<file path="src/rtl/execute_stage_if.sv">
// Decode-to-EX inputs and EX/MEM register outputs of the execute stage.
// The slave side is the stage itself; the master side is whatever drives decode.
interface execute_stage_if #(
    parameter int DW = 32,
    parameter int RW = 6,
    parameter int IW = 16
);
    logic [5:0]    opcode_46;
    logic [RW-1:0] src_reg_46;
    logic [RW-1:0] dest_reg_46;
    logic [RW-1:0] targ_reg_46;
    logic [DW-1:0] src_val_46;
    logic [DW-1:0] targ_val_46;
    logic [IW-1:0] imm_46;
    logic [DW-1:0] pc_46;
    logic          flush_46;
    logic          stall_46;
    logic          br_taken_46;
    logic [DW-1:0] br_target_46;
    logic [5:0]    opcode_out_46;
    logic [RW-1:0] src_reg_out_46;
    logic [RW-1:0] dest_reg_out_46;
    logic [RW-1:0] targ_reg_out_46;
    logic [DW-1:0] alu_out_46;
    logic [DW-1:0] alu_src_46;

    modport master (
        output opcode_46, src_reg_46, dest_reg_46, targ_reg_46, src_val_46,
               targ_val_46, imm_46, pc_46, flush_46,
        input  stall_46, br_taken_46, br_target_46, opcode_out_46, src_reg_out_46,
               dest_reg_out_46, targ_reg_out_46, alu_out_46, alu_src_46
    );

    modport slave (
        input  opcode_46, src_reg_46, dest_reg_46, targ_reg_46, src_val_46,
               targ_val_46, imm_46, pc_46, flush_46,
        output stall_46, br_taken_46, br_target_46, opcode_out_46, src_reg_out_46,
               dest_reg_out_46, targ_reg_out_46, alu_out_46, alu_src_46
    );
endinterface

</file>
<file path="src/rtl/execute_stage.sv">
// EX pipeline stage: single-cycle ALU/address/branch ops plus an iterative
// shift-add multiplier that stalls upstream for DW cycles.
//
// state | meaning
// IDLE  | accepting instructions; single-cycle ops retire next edge
// BUSY  | multiplying one bit per edge; stall high, bubbles emitted
module execute_stage #(
    parameter int DW = 32,
    parameter int RW = 6,
    parameter int IW = 16
) (
    input  logic           clk_46,
    input  logic           rst_46,
    execute_stage_if.slave bus
);
    localparam logic [5:0] OP_ADD  = 6'b110001;
    localparam logic [5:0] OP_ADDI = 6'b000100;
    localparam logic [5:0] OP_MUL  = 6'b100111;
    localparam logic [5:0] OP_LDW  = 6'b010111;
    localparam logic [5:0] OP_STW  = 6'b010101;
    localparam logic [5:0] OP_BLT  = 6'b010110;
    localparam logic [5:0] OP_BEQ  = 6'b100110;
    localparam logic [5:0] OP_BR   = 6'b000110;
    localparam logic [5:0] OP_NOPE = 6'b111111;
    localparam int         CW      = $clog2(DW);

    typedef enum logic {IDLE = 1'b0, BUSY = 1'b1} state_t;

    state_t        state, state_nxt;
    logic          start_mul, mul_done;
    logic [DW-1:0] mcand, mplier, product, prod_step, mul_targ;
    logic [CW-1:0] cnt;
    logic [RW-1:0] mul_src_reg, mul_dest_reg, mul_targ_reg;
    logic [DW-1:0] imm_ext, alu_calc, br_calc;
    logic          take;

    assign imm_ext   = {{(DW-IW){bus.imm_46[IW-1]}}, bus.imm_46};
    assign br_calc   = bus.pc_46 + imm_ext;
    assign prod_step = product + (mplier[0] ? mcand : '0);

    always_ff @(posedge clk_46 or posedge rst_46) begin
        if (rst_46) state <= IDLE;
        else        state <= state_nxt;
    end

    always_comb begin
        state_nxt    = state;
        start_mul    = 1'b0;
        mul_done     = 1'b0;
        bus.stall_46 = 1'b0;
        case (state)
            IDLE: begin
                if (!bus.flush_46 && bus.opcode_46 == OP_MUL) begin
                    start_mul = 1'b1;
                    state_nxt = BUSY;
                end
            end
            BUSY: begin
                bus.stall_46 = 1'b1;
                if (cnt == CW'(DW-1)) begin
                    mul_done  = 1'b1;
                    state_nxt = IDLE;
                end
            end
            default: state_nxt = IDLE;
        endcase
    end

    always_comb begin
        alu_calc = '0;
        take     = 1'b0;
        case (bus.opcode_46)
            OP_ADD:                 alu_calc = bus.src_val_46 + bus.targ_val_46;
            OP_ADDI, OP_LDW, OP_STW: alu_calc = bus.src_val_46 + imm_ext;
            OP_BR:                  take = 1'b1;
            OP_BEQ:                 take = (bus.src_val_46 == bus.targ_val_46);
            OP_BLT:                 take = ($signed(bus.src_val_46) < $signed(bus.targ_val_46));
            default:                ;
        endcase
    end

    always_ff @(posedge clk_46 or posedge rst_46) begin
        if (rst_46) begin
            mcand               <= '0;
            mplier              <= '0;
            product             <= '0;
            cnt                 <= '0;
            mul_targ            <= '0;
            mul_src_reg         <= '0;
            mul_dest_reg        <= '0;
            mul_targ_reg        <= '0;
            bus.opcode_out_46   <= OP_NOPE;
            bus.src_reg_out_46  <= '0;
            bus.dest_reg_out_46 <= '0;
            bus.targ_reg_out_46 <= '0;
            bus.alu_out_46      <= '0;
            bus.alu_src_46      <= '0;
            bus.br_taken_46     <= 1'b0;
            bus.br_target_46    <= '0;
        end else begin
            // Bubble by default; the branches below override it when something retires.
            bus.opcode_out_46   <= OP_NOPE;
            bus.src_reg_out_46  <= '0;
            bus.dest_reg_out_46 <= '0;
            bus.targ_reg_out_46 <= '0;
            bus.alu_out_46      <= '0;
            bus.alu_src_46      <= '0;
            bus.br_taken_46     <= 1'b0;
            if (state == BUSY) begin
                product <= prod_step;
                mcand   <= mcand << 1;
                mplier  <= mplier >> 1;
                cnt     <= cnt + CW'(1);
                if (mul_done) begin
                    bus.opcode_out_46   <= OP_MUL;
                    bus.src_reg_out_46  <= mul_src_reg;
                    bus.dest_reg_out_46 <= mul_dest_reg;
                    bus.targ_reg_out_46 <= mul_targ_reg;
                    bus.alu_out_46      <= prod_step;
                    bus.alu_src_46      <= mul_targ;
                end
            end else if (!bus.flush_46) begin
                if (start_mul) begin
                    mcand        <= bus.src_val_46;
                    mplier       <= bus.targ_val_46;
                    product      <= '0;
                    cnt          <= '0;
                    mul_targ     <= bus.targ_val_46;
                    mul_src_reg  <= bus.src_reg_46;
                    mul_dest_reg <= bus.dest_reg_46;
                    mul_targ_reg <= bus.targ_reg_46;
                end else begin
                    bus.opcode_out_46   <= bus.opcode_46;
                    bus.src_reg_out_46  <= bus.src_reg_46;
                    bus.dest_reg_out_46 <= bus.dest_reg_46;
                    bus.targ_reg_out_46 <= bus.targ_reg_46;
                    bus.alu_out_46      <= alu_calc;
                    bus.alu_src_46      <= bus.targ_val_46;
                    bus.br_taken_46     <= take;
                    if (take) bus.br_target_46 <= br_calc;
                end
            end
        end
    end
endmodule

</file>
<file path="src/flat_wrapper.sv">
// flat-port wrapper written by rule: the top's interface ports become plain ports
module execute_stage_flat 
#(
    parameter int DW = 32,
    parameter int RW = 6,
    parameter int IW = 16
)
  (clk_46, rst_46, bus_opcode_46, bus_src_reg_46, bus_dest_reg_46, bus_targ_reg_46, bus_src_val_46, bus_targ_val_46, bus_imm_46, bus_pc_46, bus_flush_46, bus_stall_46, bus_br_taken_46, bus_br_target_46, bus_opcode_out_46, bus_src_reg_out_46, bus_dest_reg_out_46, bus_targ_reg_out_46, bus_alu_out_46, bus_alu_src_46);
  execute_stage_if #(.DW(DW), .RW(RW), .IW(IW)) bus_i ();
  input  logic clk_46;
  input  logic rst_46;
  input wire logic [$bits(bus_i.opcode_46)-1:0] bus_opcode_46;
  input wire logic [$bits(bus_i.src_reg_46)-1:0] bus_src_reg_46;
  input wire logic [$bits(bus_i.dest_reg_46)-1:0] bus_dest_reg_46;
  input wire logic [$bits(bus_i.targ_reg_46)-1:0] bus_targ_reg_46;
  input wire logic [$bits(bus_i.src_val_46)-1:0] bus_src_val_46;
  input wire logic [$bits(bus_i.targ_val_46)-1:0] bus_targ_val_46;
  input wire logic [$bits(bus_i.imm_46)-1:0] bus_imm_46;
  input wire logic [$bits(bus_i.pc_46)-1:0] bus_pc_46;
  input wire logic [$bits(bus_i.flush_46)-1:0] bus_flush_46;
  output wire logic [$bits(bus_i.stall_46)-1:0] bus_stall_46;
  output wire logic [$bits(bus_i.br_taken_46)-1:0] bus_br_taken_46;
  output wire logic [$bits(bus_i.br_target_46)-1:0] bus_br_target_46;
  output wire logic [$bits(bus_i.opcode_out_46)-1:0] bus_opcode_out_46;
  output wire logic [$bits(bus_i.src_reg_out_46)-1:0] bus_src_reg_out_46;
  output wire logic [$bits(bus_i.dest_reg_out_46)-1:0] bus_dest_reg_out_46;
  output wire logic [$bits(bus_i.targ_reg_out_46)-1:0] bus_targ_reg_out_46;
  output wire logic [$bits(bus_i.alu_out_46)-1:0] bus_alu_out_46;
  output wire logic [$bits(bus_i.alu_src_46)-1:0] bus_alu_src_46;
  assign bus_i.opcode_46 = bus_opcode_46;
  assign bus_i.src_reg_46 = bus_src_reg_46;
  assign bus_i.dest_reg_46 = bus_dest_reg_46;
  assign bus_i.targ_reg_46 = bus_targ_reg_46;
  assign bus_i.src_val_46 = bus_src_val_46;
  assign bus_i.targ_val_46 = bus_targ_val_46;
  assign bus_i.imm_46 = bus_imm_46;
  assign bus_i.pc_46 = bus_pc_46;
  assign bus_i.flush_46 = bus_flush_46;
  assign bus_stall_46 = bus_i.stall_46;
  assign bus_br_taken_46 = bus_i.br_taken_46;
  assign bus_br_target_46 = bus_i.br_target_46;
  assign bus_opcode_out_46 = bus_i.opcode_out_46;
  assign bus_src_reg_out_46 = bus_i.src_reg_out_46;
  assign bus_dest_reg_out_46 = bus_i.dest_reg_out_46;
  assign bus_targ_reg_out_46 = bus_i.targ_reg_out_46;
  assign bus_alu_out_46 = bus_i.alu_out_46;
  assign bus_alu_src_46 = bus_i.alu_src_46;
  execute_stage #(.DW(DW), .RW(RW), .IW(IW)) u_core (.clk_46(clk_46), .rst_46(rst_46), .bus(bus_i));
endmodule
</file>
<file path="config.mk">
export PLATFORM = asap7
export DESIGN_NAME = execute_stage_flat
export DESIGN_NICKNAME = d
export VERILOG_FILES = /design/src/rtl/execute_stage_if.sv /design/src/rtl/execute_stage.sv /design/src/flat_wrapper.sv
export SDC_FILE = /design/constraint.sdc
export NUM_CORES = 1
export LEC_CHECK = 0
export ABC_CLOCK_PERIOD_IN_PS = 1107
export BUFFER_PORTS_ARGS = -buffer_cell BUFx4_ASAP7_75t_R
export CAP_MARGIN = 20
export CORE_ASPECT_RATIO = 0.6
export CORE_MARGIN = 3
export CORE_UTILIZATION = 54
export CORNER = TC
export DETAILED_ROUTE_END_ITERATION = 7
export GPL_TIMING_DRIVEN = 0
export MAX_ROUTING_LAYER = M5
export PLACE_DENSITY = 0.87
export SYNTH_ARGS = -nofsm -noshare
export SYNTH_HDL_FRONTEND = slang
export SYNTH_SLANG_ARGS = --single-unit
</file>
<file path="constraint.sdc">
# times in ps, capacitances in fF
create_clock -name clk_46 -period 1107 [get_ports clk_46]
set_input_delay 110.7 -clock clk_46 [delete_from_list [all_inputs] [get_ports clk_46]]
set_output_delay 110.7 -clock clk_46 [all_outputs]
set_load 2 [all_outputs]
</file>
==> results of run 1 <==
## final cells by class
type,instances,area share [%]
Tie cell,273,3.41
Clock buffer,19,1.54
Timing Repair Buffer,242,7.33
Buffer,152,3.31
Multi-Input combinational cell,1532,49.7
Tap cell,166,1.38
Inverter,270,3.43
Clock inverter,9,0.408
Sequential cell,273,29.5
## placed cells by master, fill, tap and decap left out, drive strengths merged, types with 5 or more instances in the layout
master,count
OR4,42
AND3,60
AND4,33
AND5,7
MAJ,50
AO32,52
AO21,157
AO211,6
AOI22,6
XNOR2,123
OA21,112
AND2,135
OA31,14
OA22,18
AO22,35
DFFASRHQN,273
XOR2,71
NOR2,80
OA211,58
OR3,78
OAI22,45
OR5,10
INV,277
AO221,37
AOI21,69
NAND2,72
TIEHI,273
OR2,82
BUF,413
OAI21,49
AOI211,5
AO31,6
## per-layer routing
metal	global-route usage (%)	vias to the layer above	share of wire, %
M6	-	0	0
M2	26.9	13500	31
M4	6.66	289	22
M3	20.7	2663	42
M7	-	-	0
M1	-	8515	-
M5	2.95	0	4.6
## cell families (layout without fill, tap and decap cells)
kind of cell | after synthesis | count (layout) | share of synthesized area (%)
AO/OA/AOI/OAI | 679 | 679 | 26.7
AND/OR/NAND/NOR | 606 | 606 | 18.4
buffers and inverters | 422 | 692 | 7.80
flip-flops | 273 | 273 | 34.4
XOR/XNOR | 194 | 194 | 10.4
adder cells (fa/ha/maj) | 53 | 53 | 2.38
other | 1 | 273 | 0.0145
## stage by stage
step                utilization, %  total power, mW  instance area, sq um
finish                        64.6             1.36                   351
global route                  64.6             1.40                   351
CTS                           64.6             1.35                   351
detailed placement            63.3             1.13                   344
global placement              63.1             1.12                   342
floorplan                        -             1.01                   313
## critical path: stages (launching register included)
cell	delay [ps]
DFFASRHQNx1	57
BUFx3	30
BUFx6f	27
BUFx3	34
BUFx3	38
BUFx2	44
BUFx2	50
BUFx2	50
OR2x2	36
FAx1	29
INVx1	22
OR2x2	28
MAJx2	27
OA21x2	29
OA21x2	34
AOI21x1	26
AO221x1	40
AOI21x1	23
OA22x2	32
XNOR2x2	31
AO32x1	29
## power by group through the flow
stage                     Clock, mW  Combinational (mW)  Sequential [mW]
final                         0.223               0.741            0.398
after global routing          0.232               0.764            0.401
after CTS                     0.223               0.732            0.397
after detailed placement          0               0.729            0.402
after global placement            0               0.714            0.402
after floorplan                   0               0.618            0.394
## worst paths after layout
path / end / start / slack (ps) / cells past startpoint
worst min register to register: u_core.mplier[14] / u_core.mplier[15] / 51 / 1
min in group clk_46: u_core.bus.src_reg_out_46[4] / bus_src_reg_46[4] / 50 / 2
max in group asynchronous: u_core.bus.br_target_46[24] / rst_46 / 866 / 4
worst max register to register: u_core.bus.alu_out_46[28] / u_core.mplier[0] / 350 / 20
worst min-delay path: u_core.bus.alu_src_46[26] / rst_46 / 41 / 2
worst max-delay path: u_core.bus.alu_out_46[28] / u_core.mplier[0] / 350 / 20
==> results.py, run 1 <==
metrics = {
    "outcome": {
        "status": "complete, no violations",
    },
    "cells_and_area": {
        "multi_input_area_sq_um": 174,
        "fillers": 2622,
        "stdcell_count": 2936,
        "largest_reg_flops": 38,
        "nNetsFinal": 2902,
        "synthToLayoutAreaGrowth_pct": 16.4,
        "diodes": 0,
        "drive_above_1_share_pct": 40.2,
        "seq_area_sq_um": 103,
    },
    "global_route": {
        "grt_overflow": 0,
        "grt_usage_pct": 15.1,
        "grt_pass1_wl_um": 13100,
        "grt_max_degree": 84,
        "grt_pass1_vias": 21800,
    },
    "drt": {
        "wl_per_cell_um": 3.08,
        "wl_m4_um": 2030,
        "drtIter0Drc": 831,
        "num_vias": 24900,
        "routedLengthm2_um": 2770,
        "drc": 0,
        "viasPerCell": 8.49,
        "dr.pass1.iters": 4,
        "wirelength_um": 9040,
        "ant_nets": 0,
        "m3_length_um": 3820,
    },
    "synth": {
        "netlist.area_leader.share_pct": 34.4,
        "synth_area_sq_um": 301,
        "synth_flop_cell": "DFFASRHQNx1",
        "yosysUniqueCellTypes": 52,
        "synth_seq_cells": 273,
        "syn_inst": 2228,
        "synth_common_cells": "273 x DFFASRHQNx1, 268 x INVx1, 155 x AO21x1",
        "yosysTopAreaCell": "DFFASRHQNx1",
        "synth_area_per_cell_sq_um": 0.135,
        "synthTopCellsByArea": "DFFASRHQNx1 34%, XNOR2x2 6.4%, AO21x1 4.5%",
        "synth-async-reset-ratio_pct": 100,
        "ys_warn_count": 1,
        "yosysMostFrequentCell": "DFFASRHQNx1",
        "synth-seq-area-share_pct": 34.4,
    },
    "sta": {
        "final_max_slew_viol_count": 0,
        "fmax_ghz": 1.32,
        "period_minus_slack_ps": 757,
        "hold-worst-slack_ps": 40.6,
        "fin_setup_tns_ps": 0,
        "finalSetupViolCount": 0,
        "fin_ws_ps": 350,
        "fin_crit_sh_pct": 68.4,
        "finalHoldViolations": 0,
        "tightest_slew_ps": 215,
        "slew_headroom_pct": 32.7,
        "rsz0062_at_grt": "false",
        "fin_skew_ps": 10.7,
    },
    "die": {
        "initial_utilization_pct": 55.5,
        "core_area_sq_um": 543,
        "io_pins": 261,
        "die-area_sq_um": 886,
        "die_w_um": 36.5,
        "placementRows": 66,
        "fp.dieH_um": 24.3,
    },
    "worst_setup_path": {
        "crit_path_end_kind": "flop",
        "cp.arrival_ps": 823,
        "start_kind": "flop",
        "critPathKind": "flop to flop",
        "critical_path_required_ps": 1173,
        "cp_max_fo": 10,
    },
    "power": {
        "ir_drop_mv": 1.63,
        "p_comb_share_pct": 54.4,
        "pwr-share-clk_pct": 16.4,
        "switching_share_pct": 39.5,
        "sequentialPowerShare_pct": 29.2,
        "p_sw_mw": 0.538,
        "p_per_area_mw_per_mm2": 3890,
        "intPower_mw": 0.824,
        "leakage_nw": 264,
    },
    "job": {
        "maxCapViolCount": 0,
    },
    "clock_network": {
        "path_clk_slew_ps": 19,
        "cts_made_buffers": 16,
        "htreeDepth": 1,
        "root_buffer": "BUFx8",
        "cts_max_path_buffers": 3,
        "postCtsResizedCells": 0,
        "holdBufCountCts": 0,
        "cts_tree": "done",
        "clk_latency_ps": 91,
        "postCtsSetupRepairBufs": 0,
        "cts_sinks": 273,
    },
    "placement": {
        "port-buffer-count": 239,
        "dpl_worst_slack_ps": 363,
        "dpl.hpwl_um": 7290,
        "dp.cells": 2908,
        "gp_congestion": 0.724,
    },
    "worst_hold_path": {
        "hp-class": "input pin to asynchronous set/reset pin",
    },
}
No activity file was read; power rests on OpenSTA's default activity.
==> run 2: changes to the inputs <==
- ABC_CLOCK_PERIOD_IN_PS: 1107 -> 670
- clock period: 1107 -> 670 ps (I/O delays scaled with it)
==> run 2 against run 1 <==
Routed wire length down 0.53%. Non-clock buffer count shrank 2. Sequential power is 65% higher. Die area stayed put. Flip-flop and latch count unchanged. Cell count about the same. Critical path depth shrank 3. Final area is essentially flat. Clock skew fell by 0.21 ps.
==> results.py, run 2 (synthesis results as in run 1) <==
metrics = {
    "drt": {
        "viasPerCell": 8.51,
        "drtIter0Drc": 739,
        "dr.pass1.iters": 4,
        "drc": 0,
        "num_vias": 25000,
        "ant_nets": 0,
        "wl_per_cell_um": 3.06,
        "wirelength_um": 8990,
    },
    "cells_and_area": {
        "drive_above_1_share_pct": 40.1,
        "layout_common_cells": "273 x DFFASRHQNx1, 273 x TIEHIx1, 267 x INVx1",
        "diodes": 0,
        "fillers": 2622,
        "multi_input_area_sq_um": 174,
        "largest_reg_flops": 38,
        "synthToLayoutAreaGrowth_pct": 16.3,
        "nNetsFinal": 2900,
        "finalInstanceArea_sq_um": 350,
        "final_core_util_pct": 64.6,
        "seq_area_sq_um": 103,
    },
    "sta": {
        "slew_headroom_pct": 31.3,
        "fin_setup_tns_ps": 0,
        "fmax_ghz": 1.53,
        "tightest_slew_ps": 220,
        "period_minus_slack_ps": 653,
        "fin_crit_sh_pct": 97.4,
        "hold-worst-slack_ps": 6.98,
        "final_max_slew_viol_count": 0,
        "fin_skew_ps": 10.5,
        "finalSetupViolCount": 0,
        "rsz0062_at_grt": "false",
        "fin_ws_ps": 17.2,
        "finalHoldViolations": 0,
    },
    "die": {
        "io_pins": 261,
        "placementRows": 66,
        "core_area_sq_um": 543,
        "fp.dieH_um": 24.3,
        "die-area_sq_um": 886,
        "initial_utilization_pct": 55.5,
        "die_w_um": 36.5,
    },
    "worst_setup_path": {
        "crit_path_end_kind": "flop",
        "start_kind": "flop",
        "cp.arrival_ps": 720,
        "critPathKind": "flop to flop",
        "cp_max_fo": 37,
        "rr_startpoint": "u_core.mplier[0]",
        "reg2regPathDepth": 17,
        "rr_endpoint": "u_core.bus.alu_out_46[28]",
        "r2r_slack_ps": 17,
        "critical_path_required_ps": 738,
    },
    "clock_network": {
        "postCtsResizedCells": 0,
        "cts_max_path_buffers": 3,
        "path_clk_slew_ps": 20,
        "cts_made_buffers": 16,
        "postCtsSetupRepairBufs": 0,
        "clk_latency_ps": 91,
        "htreeDepth": 1,
        "cts_tree": "done",
        "cts_sinks": 273,
        "root_buffer": "BUFx8",
    },
    "placement": {
        "postPlaceCellArea_sq_um": 344,
        "dpl_worst_slack_ps": -73.7,
        "port-buffer-count": 239,
        "gp_congestion": 0.724,
        "dpl.hpwl_um": 7290,
    },
    "power": {
        "ir_drop_mv": 2.70,
        "p_per_area_mw_per_mm2": 6410,
        "leakage_nw": 264,
    },
    "global_route": {
        "grt_pass1_vias": 21800,
        "grt_overflow": 0,
        "m3_usage_pct": 20.7,
        "use_m2_pct": 26.7,
        "use_m4_pct": 6.63,
        "grt_usage_pct": 15.0,
        "busiest_layer": "M2",
        "grt_max_degree": 84,
        "grt_pass1_wl_um": 13000,
    },
    "outcome": {
        "status": "complete, no violations",
    },
    "worst_hold_path": {
        "min_to": "u_core.bus.src_reg_out_46[4]",
        "hp-class": "input pin to flop",
        "hold_start": "bus_src_reg_46[4]",
        "hold_depth": 2,
    },
    "job": {
        "maxCapViolCount": 0,
    },
}
## run 2: per-layer routing
metal,routed length (um),share of wire [%],vias up
M1,-,-,8512
M4,2000,22,280
M3,3810,42,2695
M6,0,0,0
M5,414,4.6,0
M2,2780,31,13500
M7,0,0,-
## run 2: worst max-delay path: stages, from the launching register on
cell and delay (ps):
DFFASRHQNx1 57, BUFx3 31, BUFx6f 27, BUFx3 33
BUFx3 62, OR2x2 46, FAx1 30, INVx1 22
OR2x2 28, MAJx2 27, OA21x2 29, OA21x2 34
AOI21x1 26, AO221x1 40, AOI21x1 22, OA22x2 32
XNOR2x2 31, AO32x1 29
## run 2: layout make-up
class,instances,area share (%)
plain buffers,149,3.25
clock buffers,19,1.54
clock inverters,9,0.408
inverters,270,3.43
multi-input cells,1532,49.7
flip-flops and latches,273,29.5
well taps,166,1.38
tie cells,273,3.41
repair buffers,243,7.36
## run 2: repair_timing
action	CTS	global route
hold buffers	1	0
setup endpoints to repair	17	0
endpoints found under the hold margin	41	0
## run 2: through the flow
step	std cells	power [mW]
floorplan	2500	1.67
global placement	2905	1.84
detailed placement	2908	1.87
CTS	2934	2.23
global route	2934	2.30
finish	2934	2.25
## run 2: worst max path at each step
stage,from,endpoint,slack [ps],depth (start not counted)
after CTS,u_core.mplier[0],u_core.bus.alu_out_46[28],30,17
after floorplan,u_core.mplier[0],u_core.bus.alu_out_46[24],26,20
after global routing,u_core.mplier[0],u_core.bus.alu_out_46[28],5,17
final,u_core.mplier[0],u_core.bus.alu_out_46[28],17,17
after detailed placement,u_core.mplier[0],u_core.bus.alu_out_46[28],-74,20
after global placement,rst_46,u_core.bus.opcode_out_46[2],-131,2
## run 2: power by group
group / total (mW) / internal [mW] / switching, mW
registers: 0.657 / 0.553 / 0.104
logic: 1.22 / 0.627 / 0.593
clock network: 0.369 / 0.180 / 0.189
